### src/rtl/sync_fifo.sv
// sync_fifo: single-clock FIFO for DATA_W-bit words with registered read data.
// Overflow (write while full) and underflow (read while empty) requests are
// ignored, so stored data is never corrupted.
//
// Parameters:
//   DATA_W - word width (default 10)
//   DEPTH  - number of entries, power of two and >= 2 (default 8)
//
// Ports:
//   clk   in   clock, all state updates on the rising edge
//   rst   in   asynchronous reset, active-low
//   Din   in   write data, sampled when a write is accepted
//   wr_en in   write request
//   rd_en in   read request
//   Dout  out  registered read data, changes only on an accepted read or reset
//   empty out  FIFO holds 0 words
//   full  out  FIFO holds DEPTH words
module sync_fifo #(
    parameter int DATA_W = 10,
    parameter int DEPTH  = 8
) (
    input  logic              clk,
    input  logic              rst,
    input  logic [DATA_W-1:0] Din,
    input  logic              wr_en,
    input  logic              rd_en,
    output logic [DATA_W-1:0] Dout,
    output logic              empty,
    output logic              full
);

    localparam int ADDR_W = $clog2(DEPTH);

    logic [DATA_W-1:0] mem_q [DEPTH];

    logic [ADDR_W-1:0] wp_q, wp_d;
    logic [ADDR_W-1:0] rp_q, rp_d;
    logic [ADDR_W:0]   cnt_q, cnt_d;
    logic [DATA_W-1:0] dout_q, dout_d;

    logic wr_acc;
    logic rd_acc;

    // Flags come straight from the registered occupancy count.
    assign empty = (cnt_q == '0);
    assign full  = (cnt_q == (ADDR_W+1)'(DEPTH));

    // A read on an empty FIFO is refused even if a write arrives in the same
    // cycle, so a new word is never read through combinationally.
    assign wr_acc = wr_en & ~full;
    assign rd_acc = rd_en & ~empty;

    always_comb begin
        wp_d   = wp_q;
        rp_d   = rp_q;
        cnt_d  = cnt_q;
        dout_d = dout_q;

        if (wr_acc) begin
            wp_d = wp_q + ADDR_W'(1);
        end
        if (rd_acc) begin
            rp_d   = rp_q + ADDR_W'(1);
            dout_d = mem_q[rp_q];
        end

        unique case ({wr_acc, rd_acc})
            2'b10:   cnt_d = cnt_q + (ADDR_W+1)'(1);
            2'b01:   cnt_d = cnt_q - (ADDR_W+1)'(1);
            default: cnt_d = cnt_q;
        endcase
    end

    always_ff @(posedge clk or negedge rst) begin
        if (!rst) begin
            wp_q   <= '0;
            rp_q   <= '0;
            cnt_q  <= '0;
            dout_q <= '0;
        end else begin
            wp_q   <= wp_d;
            rp_q   <= rp_d;
            cnt_q  <= cnt_d;
            dout_q <= dout_d;
        end
    end

    // Storage is not reset; its contents are don't-care until written.
    always_ff @(posedge clk) begin
        if (wr_acc) begin
            mem_q[wp_q] <= Din;
        end
    end

    assign Dout = dout_q;

endmodule

### config.mk
export PLATFORM = ihp-sg13g2
export DESIGN_NAME = sync_fifo
export DESIGN_NICKNAME = d
export VERILOG_FILES = /design/src/rtl/sync_fifo.sv
export SDC_FILE = /design/constraint.sdc
export NUM_CORES = 1
export LEC_CHECK = 0
export ABC_AREA = 1
export CAP_MARGIN = 20
export CELL_PAD_IN_SITES_DETAIL_PLACEMENT = 1
export CELL_PAD_IN_SITES_GLOBAL_PLACEMENT = 1
export CORE_MARGIN = 25
export CORE_UTILIZATION = 54
export DETAILED_ROUTE_END_ITERATION = 7
export DONT_BUFFER_PORTS = 1
export PLACE_DENSITY_LB_ADDON = 0.1
export SLEW_MARGIN = 0
export SYNTH_ARGS = -nofsm -noshare
export SYNTH_HDL_FRONTEND = slang
export SYNTH_SLANG_ARGS = --single-unit
export TNS_END_PERCENT = 5
### constraint.sdc
create_clock -name clk -period 2.3 [get_ports clk]
set_input_delay 0.46 -clock clk [delete_from_list [all_inputs] [get_ports clk]]
set_output_delay 0.46 -clock clk [all_outputs]
set_load 0.005 [all_outputs]
# [After elaboration in Yosys (flattened, before gate mapping)]
# Memory sizes are Yosys's and may differ from the RTL's. A register that Yosys moved wholly into a read port is not among the register bits.
# Cells that the tools add are included.
[classes] addsub=4 eq_ne=3 n_mux=3 bitwise=4 n_reduce_logical=3
[ops] operator="$pmux 4 s2" n=1
[ops] operator="$add 3x1->3 const B" n=2
[ops] operator="$add 4x1->4 const B" n=1
[ops] operator="$eq 4x4->1 const B" n=1
[ops] operator="$logic_not 4->1" n=1
[ops] operator="$sub 4x1->4 const B" n=1
[ops] operator="$and 1x1->1" n=2
[ops] operator="$eq 2x1->1 const B" n=1
[ops] operator="$eq 2x2->1 const B" n=1
[ops] operator="$mux 1" n=2
[ops] operator="$not 1->1" n=2
[ops] operator="$reduce_bool 2->1" n=1
[ops] operator="$logic_not 1->1" n=1
[totals] reg_bits=10 ramBits=80 in_bits=14 out_inout_bits=12 word_cells=21 mem_count=1
[mem_list] memory="mem_q" words=8 word_bits=10 read_ports=1 rd_clocked_by_memory_dff=1 write_ports=1 line="34" rtl="logic [DATA_W-1:0] mem_q [DEPTH];"

# [Logic depth before layout (Yosys ltp)]
# Gate-level depths: netlist (run 1).
[logic_depth] ltp_word=5 mapped_depth=10 ltp_nobuf=10

# [Worst setup path after synthesis (run 1)]
# No wires, ideal clock.
[synth_path] kind="input port to flip-flop" from="in wr_en" to="mem mem_q[3][0]" setup_time_ns=0.128 arrival_time_ns=0.977 required_ns=2.172 path_slack_ns=1.195 stages=5 path_buffers=1 path_cell_list="nand2_2 > nor2b_2 > nand3_1 > buf_2 > o21ai_1"
[synth_between] elab_chain_len=3
[synth_lines] item="from (decl)" line="25" rtl="input logic wr_en,"
[synth_lines] item="$and 1x1->1" line="50" rtl="assign wr_acc = wr_en & ~full;"
[synth_lines] item="$mux 1" line="90" rtl="if (wr_acc) begin"
[synth_lines] item="$mux 1 (not written as such)" line="91" rtl="mem_q[wp_q] <= Din;"
[synth_lines] item="to (decl)" line="34"
# Every way passes these cells.

# [Final worst setup path (run 1)]
[layout_path] from="reg cnt_q[0]" to="mem mem_q[1][4]"
[layout_between] elab_chain_len=5
[layout_lines] item="from (decl)" line="38" rtl="logic [ADDR_W:0] cnt_q, cnt_d;"
[layout_lines] item="from (signal assigned)" line="83" rtl="cnt_q <= cnt_d;"
[layout_lines] item="$eq 4x4->1" line="46" rtl="assign full = (cnt_q == (ADDR_W+1)'(DEPTH));"
[layout_lines] item="$not 1->1" line="50"
[layout_lines] item="$and 1x1->1" line="50"
[layout_lines] item="$mux 1" line="90"
[layout_lines] item="$mux 1 (not written as such)" line="91"
# Every way passes these cells.

==> results.ini, run 1 <==
[power]
power_density_nw_per_um2=679
power_switching_mw=1.74
pwr-share-seq_pct=59.9
p_int_mw=4.56
power_mw=6.30
power_frac_comb_pct=24.5
peakVddDrop_mv=9.89
clock_power_share_pct=15.6
p_leak_nw=331
swShare_pct=27.6

[sta]
slew_violations=0
tns_ps=0
setup_viol=0
rsz0062_at_grt=false
fin_crit_sh_pct=67.8
drv_fanout=1
tightest_slew_ps=459
hold_violations=0
slew_headroom_pct=81.7
period_minus_slack_ps=1560
fmax_mhz=642
clock_skew_ps=4.64

[global_routing]
antenna_found_initial=0
grt.total_usage_pct=7.67
grt-ovfl-total=0
grt_max_degree=21
grt_pass1_wl_mm=26.7
grt_pass1_vias=3841

[critical_path]
path_cells=inv_4, nand3_1, nand2_2, nor2b_2, nand3_1, buf_1, o21ai_1
cp-end-kind=register
cp_max_fo=8
critical_path_class=reg2reg
arrival_ps=1760
required_ps=2500
path_common_cell=nand3_1
max_stage_delay_ps=400
critPathLaunchType=register
cpMaxStageDelayCell=nand3_1

[synthesis]
netlist_area_um2=8250
syn_inst=499
synth_area_per_cell_um2=16.5
synth_cell_types=20
seq_area_frac_synth_pct=59.4
yosys_register_bits=100
yosys_warnings=1

[placed_design]
post_dp_cell_area_um2=8830
numPlacedInstances=580
gp_congestion=0.484
numPortBuffers=0
hpwl_mm=12.4

[detailed_routing]
ant_nets=0
drt_wl_total_mm=16.8
drt_iter0_markers=235
wl_per_cell_um=27.6
vias=3654
vias_per_cell=6.00
drc=0
first_pass_iters=4

[cells_and_area]
fin_area_um2=9280
nFillCells=998
nets=613
final_cells=609
post-route-util_pct=62.5
multi_input_area_um2=2940
seq_area_um2=4900
diodes=0
synthToLayoutAreaGrowth_pct=12.5
drive_gt1_share_pct=3.78

[clock_network]
cts_hold_buffers=0
post_cts_resized=0
insertion_delay_ps=340
clock_path_buffers=2
tritoncts=built
clock-root-buffer=buf_4
cts_made_buffers=17
cts_max_level=4
post-cts-setup-buffers=0
clkTransAtPathRegs_ps=40
clock-sinks=100

[die]
core-area_um2=14900
die_w_um=174
start_util_pct=55.5
row_count=32
tap_cells=0
io_pins=26
die_height_um=174
die_area_um2=30100

[hold_path]
hold_class=in2async

[status]
outcome=finished with violations
violations=max-fanout violations

[job]
timing.max_cap.violations=0

state kept, by name, indices dropped and copies added, names as in the netlist:
register and cells:
wp_q 3, Dout 10, rp_q 3, mem_q 80, cnt_q 4
layer usage:
layer | global-route usage (%) | vias up | wire length (µm)
Metal4 | 0.422 | 2 | 451
Metal2 | 19.1 | 1723 | 9100
Metal3 | 12.0 | 70 | 7230
Metal5 | 0 | - | 18
Metal1 | - | 1859 | -
cells by family (layout without fill, tap and decap cells):
| family | Yosys count | in the layout | synth area share (%) |
|---|---|---|---|
| and+or+nand+nor | 205 | 205 | 20.2 |
| xor gates and xnor gates | 9 | 9 | 1.58 |
| buffers and inverters | 60 | 91 | 4.88 |
| DFF | 100 | 100 | 59.4 |
| AOI/OAI and AO/OA | 124 | 124 | 13.9 |
| other | 1 | 80 | 0.0880 |
worst paths after layout:
path / start / end / slack [ps] / depth (start not counted)
worst min-delay path: rst / Dout[1] / 220 / 0
worst max register to register: cnt_q[0] / mem_q[1][4] / 740 / 7
worst min register to register: mem_q[1][0] / mem_q[1][0] / 290 / 2
max in group asynchronous: rst / wp_q[2] / 2060 / 0
worst max-delay path: cnt_q[0] / mem_q[1][4] / 740 / 7
min in group clk: rd_en / Dout[8] / 270 / 2
cell type report:
| cell class | instances | share of cell area, % |
|---|---|---|
| Sequential cell | 100 | 52.8 |
| Multi-Input combinational cell | 338 | 31.7 |
| Tie cell | 80 | 6.25 |
| Clock buffer | 17 | 4.22 |
| Timing Repair Buffer | 32 | 2.52 |
| Inverter | 30 | 1.82 |
| Clock inverter | 12 | 0.704 |
stage by stage:
step / hold slack, ps / setup WS, ps
after floorplan: 266 / 1200
after detailed placement: 279 / 714
after global routing: 194 / 585
after CTS: 216 / 736
after global placement: 275 / 787
final: 221 / 741
worst max-delay path, delay by kind of cell, from the launching register on:
family | cells | cell delay, ps
AND/OR/NAND/NOR | 4 | 750
buffers and inverters | 2 | 300
flip-flops | 1 | 250
AO/OA/AOI/OAI | 1 | 120
cells in the mapped netlist (all sizes together):
cell type  number  area share (%)
nor2            8            0.75
o21ai         100              11
a221oi          2            0.35
inv            30             2.0
nand2b         35             3.8
a22oi           7            0.92
buf            30             2.8
xnor2           9             1.6
dfrbpq        100              59
nor3            1            0.11
tiehi           1           0.088
nand3          50             5.5
a21oi          15             1.6
nand2         108             9.6
nor2b           3            0.37
placed cells by master (no fill, tap or decap), types with 7 or more instances in the layout:
master    netlist  layout
a21oi_1        15      15
a22oi_1         7       7
buf_1          21      31
buf_8           0      16
dfrbpq_1      100     100
inv_1          29      41
nand2_1       106     106
nand2b_1       35      35
nand3_1        50      50
nor2_1          7       7
o21ai_1       100     100
tiehi           1      80
xnor2_1         9       9
power by group through the flow:
stage	combinational, mW	clock (mW)	sequential [mW]
2_1_floorplan	1.13	0	3.66
3_3_place_gp	1.43	0	3.78
3_5_place_dp	1.52	0	3.80
4_1_cts	1.54	0.994	3.78
5_1_grt	1.76	1.05	3.84
6_report	1.55	0.980	3.77
Note: power is estimated with default switching activity, not from simulation.
==> run 2, diff against run 1 <==
--- a/config.mk
+++ b/config.mk
@@ -10,7 +10,7 @@
 export CELL_PAD_IN_SITES_DETAIL_PLACEMENT = 1
 export CELL_PAD_IN_SITES_GLOBAL_PLACEMENT = 1
 export CORE_MARGIN = 25
-export CORE_UTILIZATION = 54
+export CORE_UTILIZATION = 45
 export DETAILED_ROUTE_END_ITERATION = 7
 export DONT_BUFFER_PORTS = 1
 export PLACE_DENSITY_LB_ADDON = 0.1
==> constraint.sdc (replaced) <==
create_clock -name clk -period 1.3 [get_ports clk]
set_input_delay 0.26 -clock clk [delete_from_list [all_inputs] [get_ports clk]]
set_output_delay 0.26 -clock clk [all_outputs]
set_load 0.005 [all_outputs]
==> results.ini, run 2 (synthesis gave the netlist of run 1 again) <==
[status]
outcome=finished with violations
violations=max-fanout violations

[global_routing]
grt_pass1_wl_mm=26.2  ; -1.6%
antenna_found_initial=0  ; unchanged
grt_max_degree=21  ; unchanged
grt.total_usage_pct=6.75  ; -0.92 points
grt-ovfl-total=0  ; unchanged
grt_pass1_vias=3986  ; +3.8%

[sta]
fin_crit_sh_pct=93.1  ; +25 points
tns_ps=0  ; unchanged
clock_skew_ps=3.80  ; -0.844 ps
setup_viol=0  ; unchanged
tightest_slew_ps=264  ; -195 ps
slew_violations=0  ; unchanged
rsz0062_at_grt=true
setup_slack_ps=89.3  ; -652 ps
fmax_mhz=826  ; +29%
slew_headroom_pct=89.5  ; +7.8 points
hold_violations=0  ; unchanged
drv_fanout=1  ; unchanged
period_minus_slack_ps=1210  ; -348 ps

[power]
swShare_pct=27.0  ; -0.55 points
power_switching_mw=3.02  ; +74%
power_frac_comb_pct=24.9  ; +0.4 points
clock_power_share_pct=15.5  ; about the same
p_leak_nw=507  ; +53%
power_mw=11.2  ; +77%
p_int_mw=8.15  ; +79%
pwr-share-seq_pct=59.6  ; -0.3 points
power_density_nw_per_um2=1180  ; +74%
peakVddDrop_mv=14.4  ; +45%

[cells_and_area]
final_cells=629  ; +3.3%
drive_gt1_share_pct=6.52  ; +2.7 points
diodes=0  ; unchanged
nets=633  ; +3.3%
largest-register=mem_q
post-route-util_pct=53.1  ; -9.3 points
final_cell_mix=nand2_1, o21ai_1, dfrbpq_1, tiehi, nand3_1
layout_commonest_cell=nand2_1
largest_reg_flops=80  ; unchanged
synthToLayoutAreaGrowth_pct=14.9

[critical_path]
path_common_cell=nand3_1
arrival_ps=1410  ; -350 ps
critPathLaunchType=register
required_ps=1500  ; -1000 ps
cp_max_fo=8  ; unchanged
worst-path-buf-inv=2  ; unchanged
cp-end-kind=register
cpMaxStageDelayCell=dfrbpq_1
critical_path_class=reg2reg
max_stage_delay_ps=230  ; -170 ps
path_cells=nor2_2, nand3_1, nand2_2, nor2b_2, nand3_1, buf_2, buf_1, o21ai_1
cp_top_family=simple AND/OR/NAND/NOR gates

[clock_network]
cts_made_buffers=17  ; unchanged
clock-sinks=100  ; unchanged
clock-root-buffer=buf_4
insertion_delay_ps=340  ; about the same
cts_max_level=4  ; unchanged
tritoncts=built
clkTransAtPathRegs_ps=40  ; about the same
clock_path_buffers=2  ; unchanged

[die]
start_util_pct=46.2  ; -9.3 points
die_area_um2=34400  ; +14%
die_w_um=185  ; +6.8%
tap_cells=0  ; unchanged
row_count=35  ; +9.4%
die_height_um=185  ; +6.8%
core-area_um2=17800  ; +20%
io_pins=26  ; unchanged

[hold_path]
hold_class=in2async

[placed_design]
hpwl_mm=12.5  ; +1.1%
numPortBuffers=0  ; unchanged
place_ws_ps=54.7  ; -659 ps
gp_congestion=0.504  ; +4.1%
numPlacedInstances=596  ; +2.8%

[detailed_routing]
drt_iter0_markers=144  ; -39%
drc=0  ; unchanged
metal2Wirelength_mm=8.50  ; -6.6%
first_pass_iters=4  ; unchanged
ant_nets=0  ; unchanged
dr_wl_metal4_um=221  ; -51%
wl_metal3_mm=7.81  ; +8.0%
vias_per_cell=5.76  ; -3.9%
drt_wl_total_mm=16.5  ; -1.6%
wl_per_cell_um=26.3  ; -4.8%
vias=3625  ; -0.79%

[job]
timing.max_cap.violations=0  ; unchanged

-- run 2: cell count changes in the layout (fill, tap and decap cells not counted) --
cell,before,now
buf_1,31,35
buf_2,1,14
inv_2,0,1
inv_1,41,40
buf_4,1,3
dlygate4sd3_1,0,1
nand2_2,2,3
nand2_1,106,105
dfrbpq_2,0,1
dfrbpq_1,100,99
-- run 2: path summary, 6_finish.rpt --
path / start / endpoint / slack [ps] / cells after the start
worst max-delay path: cnt_q[2] / mem_q[1][2] / 90 / 8
min in group clk: rd_en / rp_q[0] / 80 / 2
max in group asynchronous: rst / Dout[9] / 790 / 1
worst min-delay path: rst / cnt_q[3] / 20 / 0
worst min register to register: mem_q[4][1] / mem_q[4][1] / 290 / 2
worst max register to register: cnt_q[2] / mem_q[1][2] / 90 / 8
-- run 2: per-stage QoR --
stage / hold WS [ps] / instance area, µm²
final: 17.8 / 9480
after global routing: 3.43 / 9480
after detailed placement: 281 / 8960
after CTS: 8.66 / 9420
after global placement: 276 / 8960
after floorplan: 266 / 8830
-- run 2: timing repair --
item	in CTS	in global routing
hold buffers	0	1
setup endpoints to repair	0	50
setup buffers	0	3
hold endpoints to repair	0	5
gates resized for setup	0	8
-- run 2: power by group through the flow --
stage / clock (mW) / combinational [mW] / sequential (mW)
6_report: 1.73 / 2.79 / 6.66
5_1_grt: 1.90 / 3.18 / 6.79
4_1_cts: 1.78 / 2.77 / 6.67
3_5_place_dp: 0 / 2.75 / 6.71
3_3_place_gp: 0 / 2.65 / 6.67
2_1_floorplan: 0 / 1.99 / 6.48
-- run 2: area by class of cell --
cell class	count	area (µm²)
flip-flops and latches	100	4900
inverters	30	171
clock inverters	12	65.3
clock buffers	17	392
tie cells	80	581
fillers	1220	8360
repair buffers	52	426
multi-input cells	338	2950
-- run 2: layer usage --
layer	part of all wire, %	GRT usage (%)
Metal2	51	16.0
Metal5	0	0
Metal3	47	11.5
Metal4	1.3	0
==> run 3, diff against run 2 <==
--- a/config.mk
+++ b/config.mk
@@ -5,12 +5,13 @@
 export SDC_FILE = /design/constraint.sdc
 export NUM_CORES = 1
 export LEC_CHECK = 0
-export ABC_AREA = 1
 export CAP_MARGIN = 20
 export CELL_PAD_IN_SITES_DETAIL_PLACEMENT = 1
 export CELL_PAD_IN_SITES_GLOBAL_PLACEMENT = 1
+export CORE_ASPECT_RATIO = 2
 export CORE_MARGIN = 25
-export CORE_UTILIZATION = 45
+export CORE_UTILIZATION = 49
+export CTS_BUF_LIST = sg13g2_buf_8
 export DETAILED_ROUTE_END_ITERATION = 7
 export DONT_BUFFER_PORTS = 1
 export PLACE_DENSITY_LB_ADDON = 0.1
==> results.ini, run 3 <==
[status]
outcome=finished with violations
violations=max-fanout violations

[cells_and_area]
nFillCells=1059  ; -13%
synthToLayoutAreaGrowth_pct=9.91
multi_input_area_um2=3280  ; +11%
nets=494  ; -22%
largest-register=mem_q
fin_area_um2=9640  ; +1.6%
layout_commonest_cell=dfrbpq_1
seq_area_um2=4900  ; about the same
largest_reg_flops=80  ; unchanged
diodes=0  ; unchanged
final_cell_mix=dfrbpq_1, mux2_1, tiehi, o21ai_1, nand2b_1
drive_gt1_share_pct=9.39  ; +2.9 points

[detailed_routing]
drt_wl_total_mm=15.3  ; -7.5%
first_pass_iters=4  ; unchanged
wl_per_cell_um=31.2  ; +19%
drt_iter0_markers=133  ; -7.6%
drc=0  ; unchanged
vias=3004  ; -17%
vias_per_cell=6.13  ; +6.4%
ant_nets=0  ; unchanged

[placed_design]
hpwl_mm=11.5  ; -8.5%
gp_congestion=0.473  ; -6.3%
numPortBuffers=0  ; unchanged
post_dp_cell_area_um2=9170  ; +2.3%

[synthesis]
ys.flop_type=dfrbpq_1
synth_most_common_cell=dfrbpq_1
synth_compound_area_share_pct=6.23  ; -7.7 points
synth_comb_area_leader=multiplexers
yosysTopAreaCell=dfrbpq_1
syn_inst=381  ; -24%
synth.area.top_cells=dfrbpq_1, mux2_1, o21ai_1, mux4_1, nand2b_1
synthTopCellsByCount=dfrbpq_1, mux2_1, o21ai_1, nand2b_1
synth-xor-area-share_pct=1.16  ; -0.42 points
synth-simple-area-share_pct=8.73  ; -11 points
muxShareOfSynthArea_pct=21.3  ; +21 points
netlist_area_um2=8770  ; +6.2%
seq_area_frac_synth_pct=55.9  ; -3.5 points
netlist.area_leader.share_pct=55.9  ; -3.5 points
yosys_register_bits=100  ; unchanged
synth_area_per_cell_um2=23.0  ; +39%
synth_cell_types=31  ; +55%
yosys_warnings=1  ; unchanged

[critical_path]
required_ps=1410  ; -90 ps
critPathLaunchType=register
cp-end-kind=register
cp_max_fo=6  ; -2
max_stage_delay_ps=210  ; -20 ps
path_cells=nor3_2, a21o_2, nor4_2, buf_1, mux2_1
arrival_ps=1270  ; -140 ps
cpMaxStageDelayCell=dfrbpq_1
critical_path_class=reg2reg

[sta]
holdWs_ps=125  ; +107 ps
fin_crit_sh_pct=88.8  ; -4.3 points
hold_violations=0  ; unchanged
tightest_slew_ps=185  ; -79.3 ps
period_minus_slack_ps=1150  ; -56.0 ps
drv_fanout=1  ; unchanged
clock_skew_ps=4.68  ; +0.879 ps
rsz0062_at_grt=false
fmax_mhz=866  ; +4.9%
slew_headroom_pct=92.6  ; +3.2 points
tns_ps=0  ; unchanged
slew_violations=0  ; unchanged
setup_viol=0  ; unchanged

[die]
die_w_um=145  ; -22%
row_count=49  ; +40%
tap_cells=0  ; unchanged
die_height_um=239  ; +29%
start_util_pct=50.3  ; +4.1 points
io_pins=26  ; unchanged
core-area_um2=17400  ; -2.3%
die_area_um2=34600  ; +0.58%

[global_routing]
grt_max_degree=21  ; unchanged
grt.total_usage_pct=6.27  ; -0.48 points
grt-ovfl-total=0  ; unchanged
grt-busiest-layer=Metal2
grt_pass1_wl_mm=23.7  ; -9.6%
antenna_found_initial=0  ; unchanged
grt_pass1_vias=3241  ; -19%
use_metal4_pct=0.274  ; +0.27 points
use_metal3_pct=8.97  ; -2.5 points
use_metal2_pct=16.8  ; +0.78 points

[clock_network]
cts_max_level=4  ; unchanged
clock_path_buffers=2  ; unchanged
tritoncts=built
clock-root-buffer=buf_8
insertion_delay_ps=230  ; -110 ps
post_cts_resized=0  ; unchanged
post-cts-setup-buffers=0  ; unchanged
cts_hold_buffers=0  ; unchanged
cts_made_buffers=17  ; unchanged
clock-sinks=100  ; unchanged
clkTransAtPathRegs_ps=30  ; about the same

[power]
peakVddDrop_mv=10.1  ; -29%
p_leak_nw=502  ; -1.1%
power_density_nw_per_um2=1250  ; +5.8%
power_mw=12.0  ; +7.5%

[hold_path]
hold_class=in2async

[job]
timing.max_cap.violations=0  ; unchanged

==> run 3: where the power goes <==
part | switching [mW] | internal [mW]
Sequential | 0.621 | 6.28
Clock | 0.773 | 0.981
Combinational | 1.44 | 1.92
Total | 2.83 | 9.18
==> run 3: path summary, 6_finish.rpt <==
path | start | end | slack, ps | cells past startpoint
max reg2reg | cnt_q[0] | mem_q[5][5] | 150 | 5
min | rst | rp_q[0] | 120 | 0
min in group clk | Din[0] | mem_q[2][0] | 150 | 1
max | cnt_q[0] | mem_q[5][5] | 150 | 5
max in group asynchronous | rst | Dout[2] | 1150 | 0
min reg2reg | wp_q[2] | wp_q[2] | 290 | 1
==> run 3: worst max-delay path: cells and delay by family (launching register included) <==
kind / cells / cell delay [ps]
mux: 1 / 210
simple gates: 2 / 200
buf+inv: 1 / 210
flops: 1 / 210
compound gates: 1 / 200
==> run 3: layout make-up <==
cell class	count	area share [%]
Clock buffer	17	4.16
Inverter	6	0.490
Multi-Input combinational cell	235	34.1
Timing Repair Buffer	40	3.75
Clock inverter	12	0.678
Tie cell	80	6.03
Sequential cell	100	50.8
==> run 3: kinds of logic (layout without fill, tap and decap cells) <==
logic type / Yosys count / count (layout)
xor+xnor: 7 / 7
buf+inv: 45 / 75
simple gates: 78 / 78
flops: 100 / 100
mux: 92 / 92
compound gates: 58 / 58
other cells: 1 / 80
==> run 3: metal layers <==
| metal | share of wire, % | wire length, µm | vias to the layer above |
|---|---|---|---|
| Metal1 | - | - | 1549 |
| Metal4 | 2.6 | 394 | 0 |
| Metal5 | 0 | 0 | - |
| Metal2 | 58 | 8820 | 1404 |
| Metal3 | 40 | 6070 | 51 |
==> run 3: stage by stage <==
step | setup WS (ps) | utilization (%) | cells
floorplan | 235 | - | 460
detailed placement | 141 | 52.6 | 461
CTS | 131 | 55.3 | 490
finish | 145 | 55.3 | 490
global placement | 158 | 52.6 | 461
global route | 47.1 | 55.3 | 490
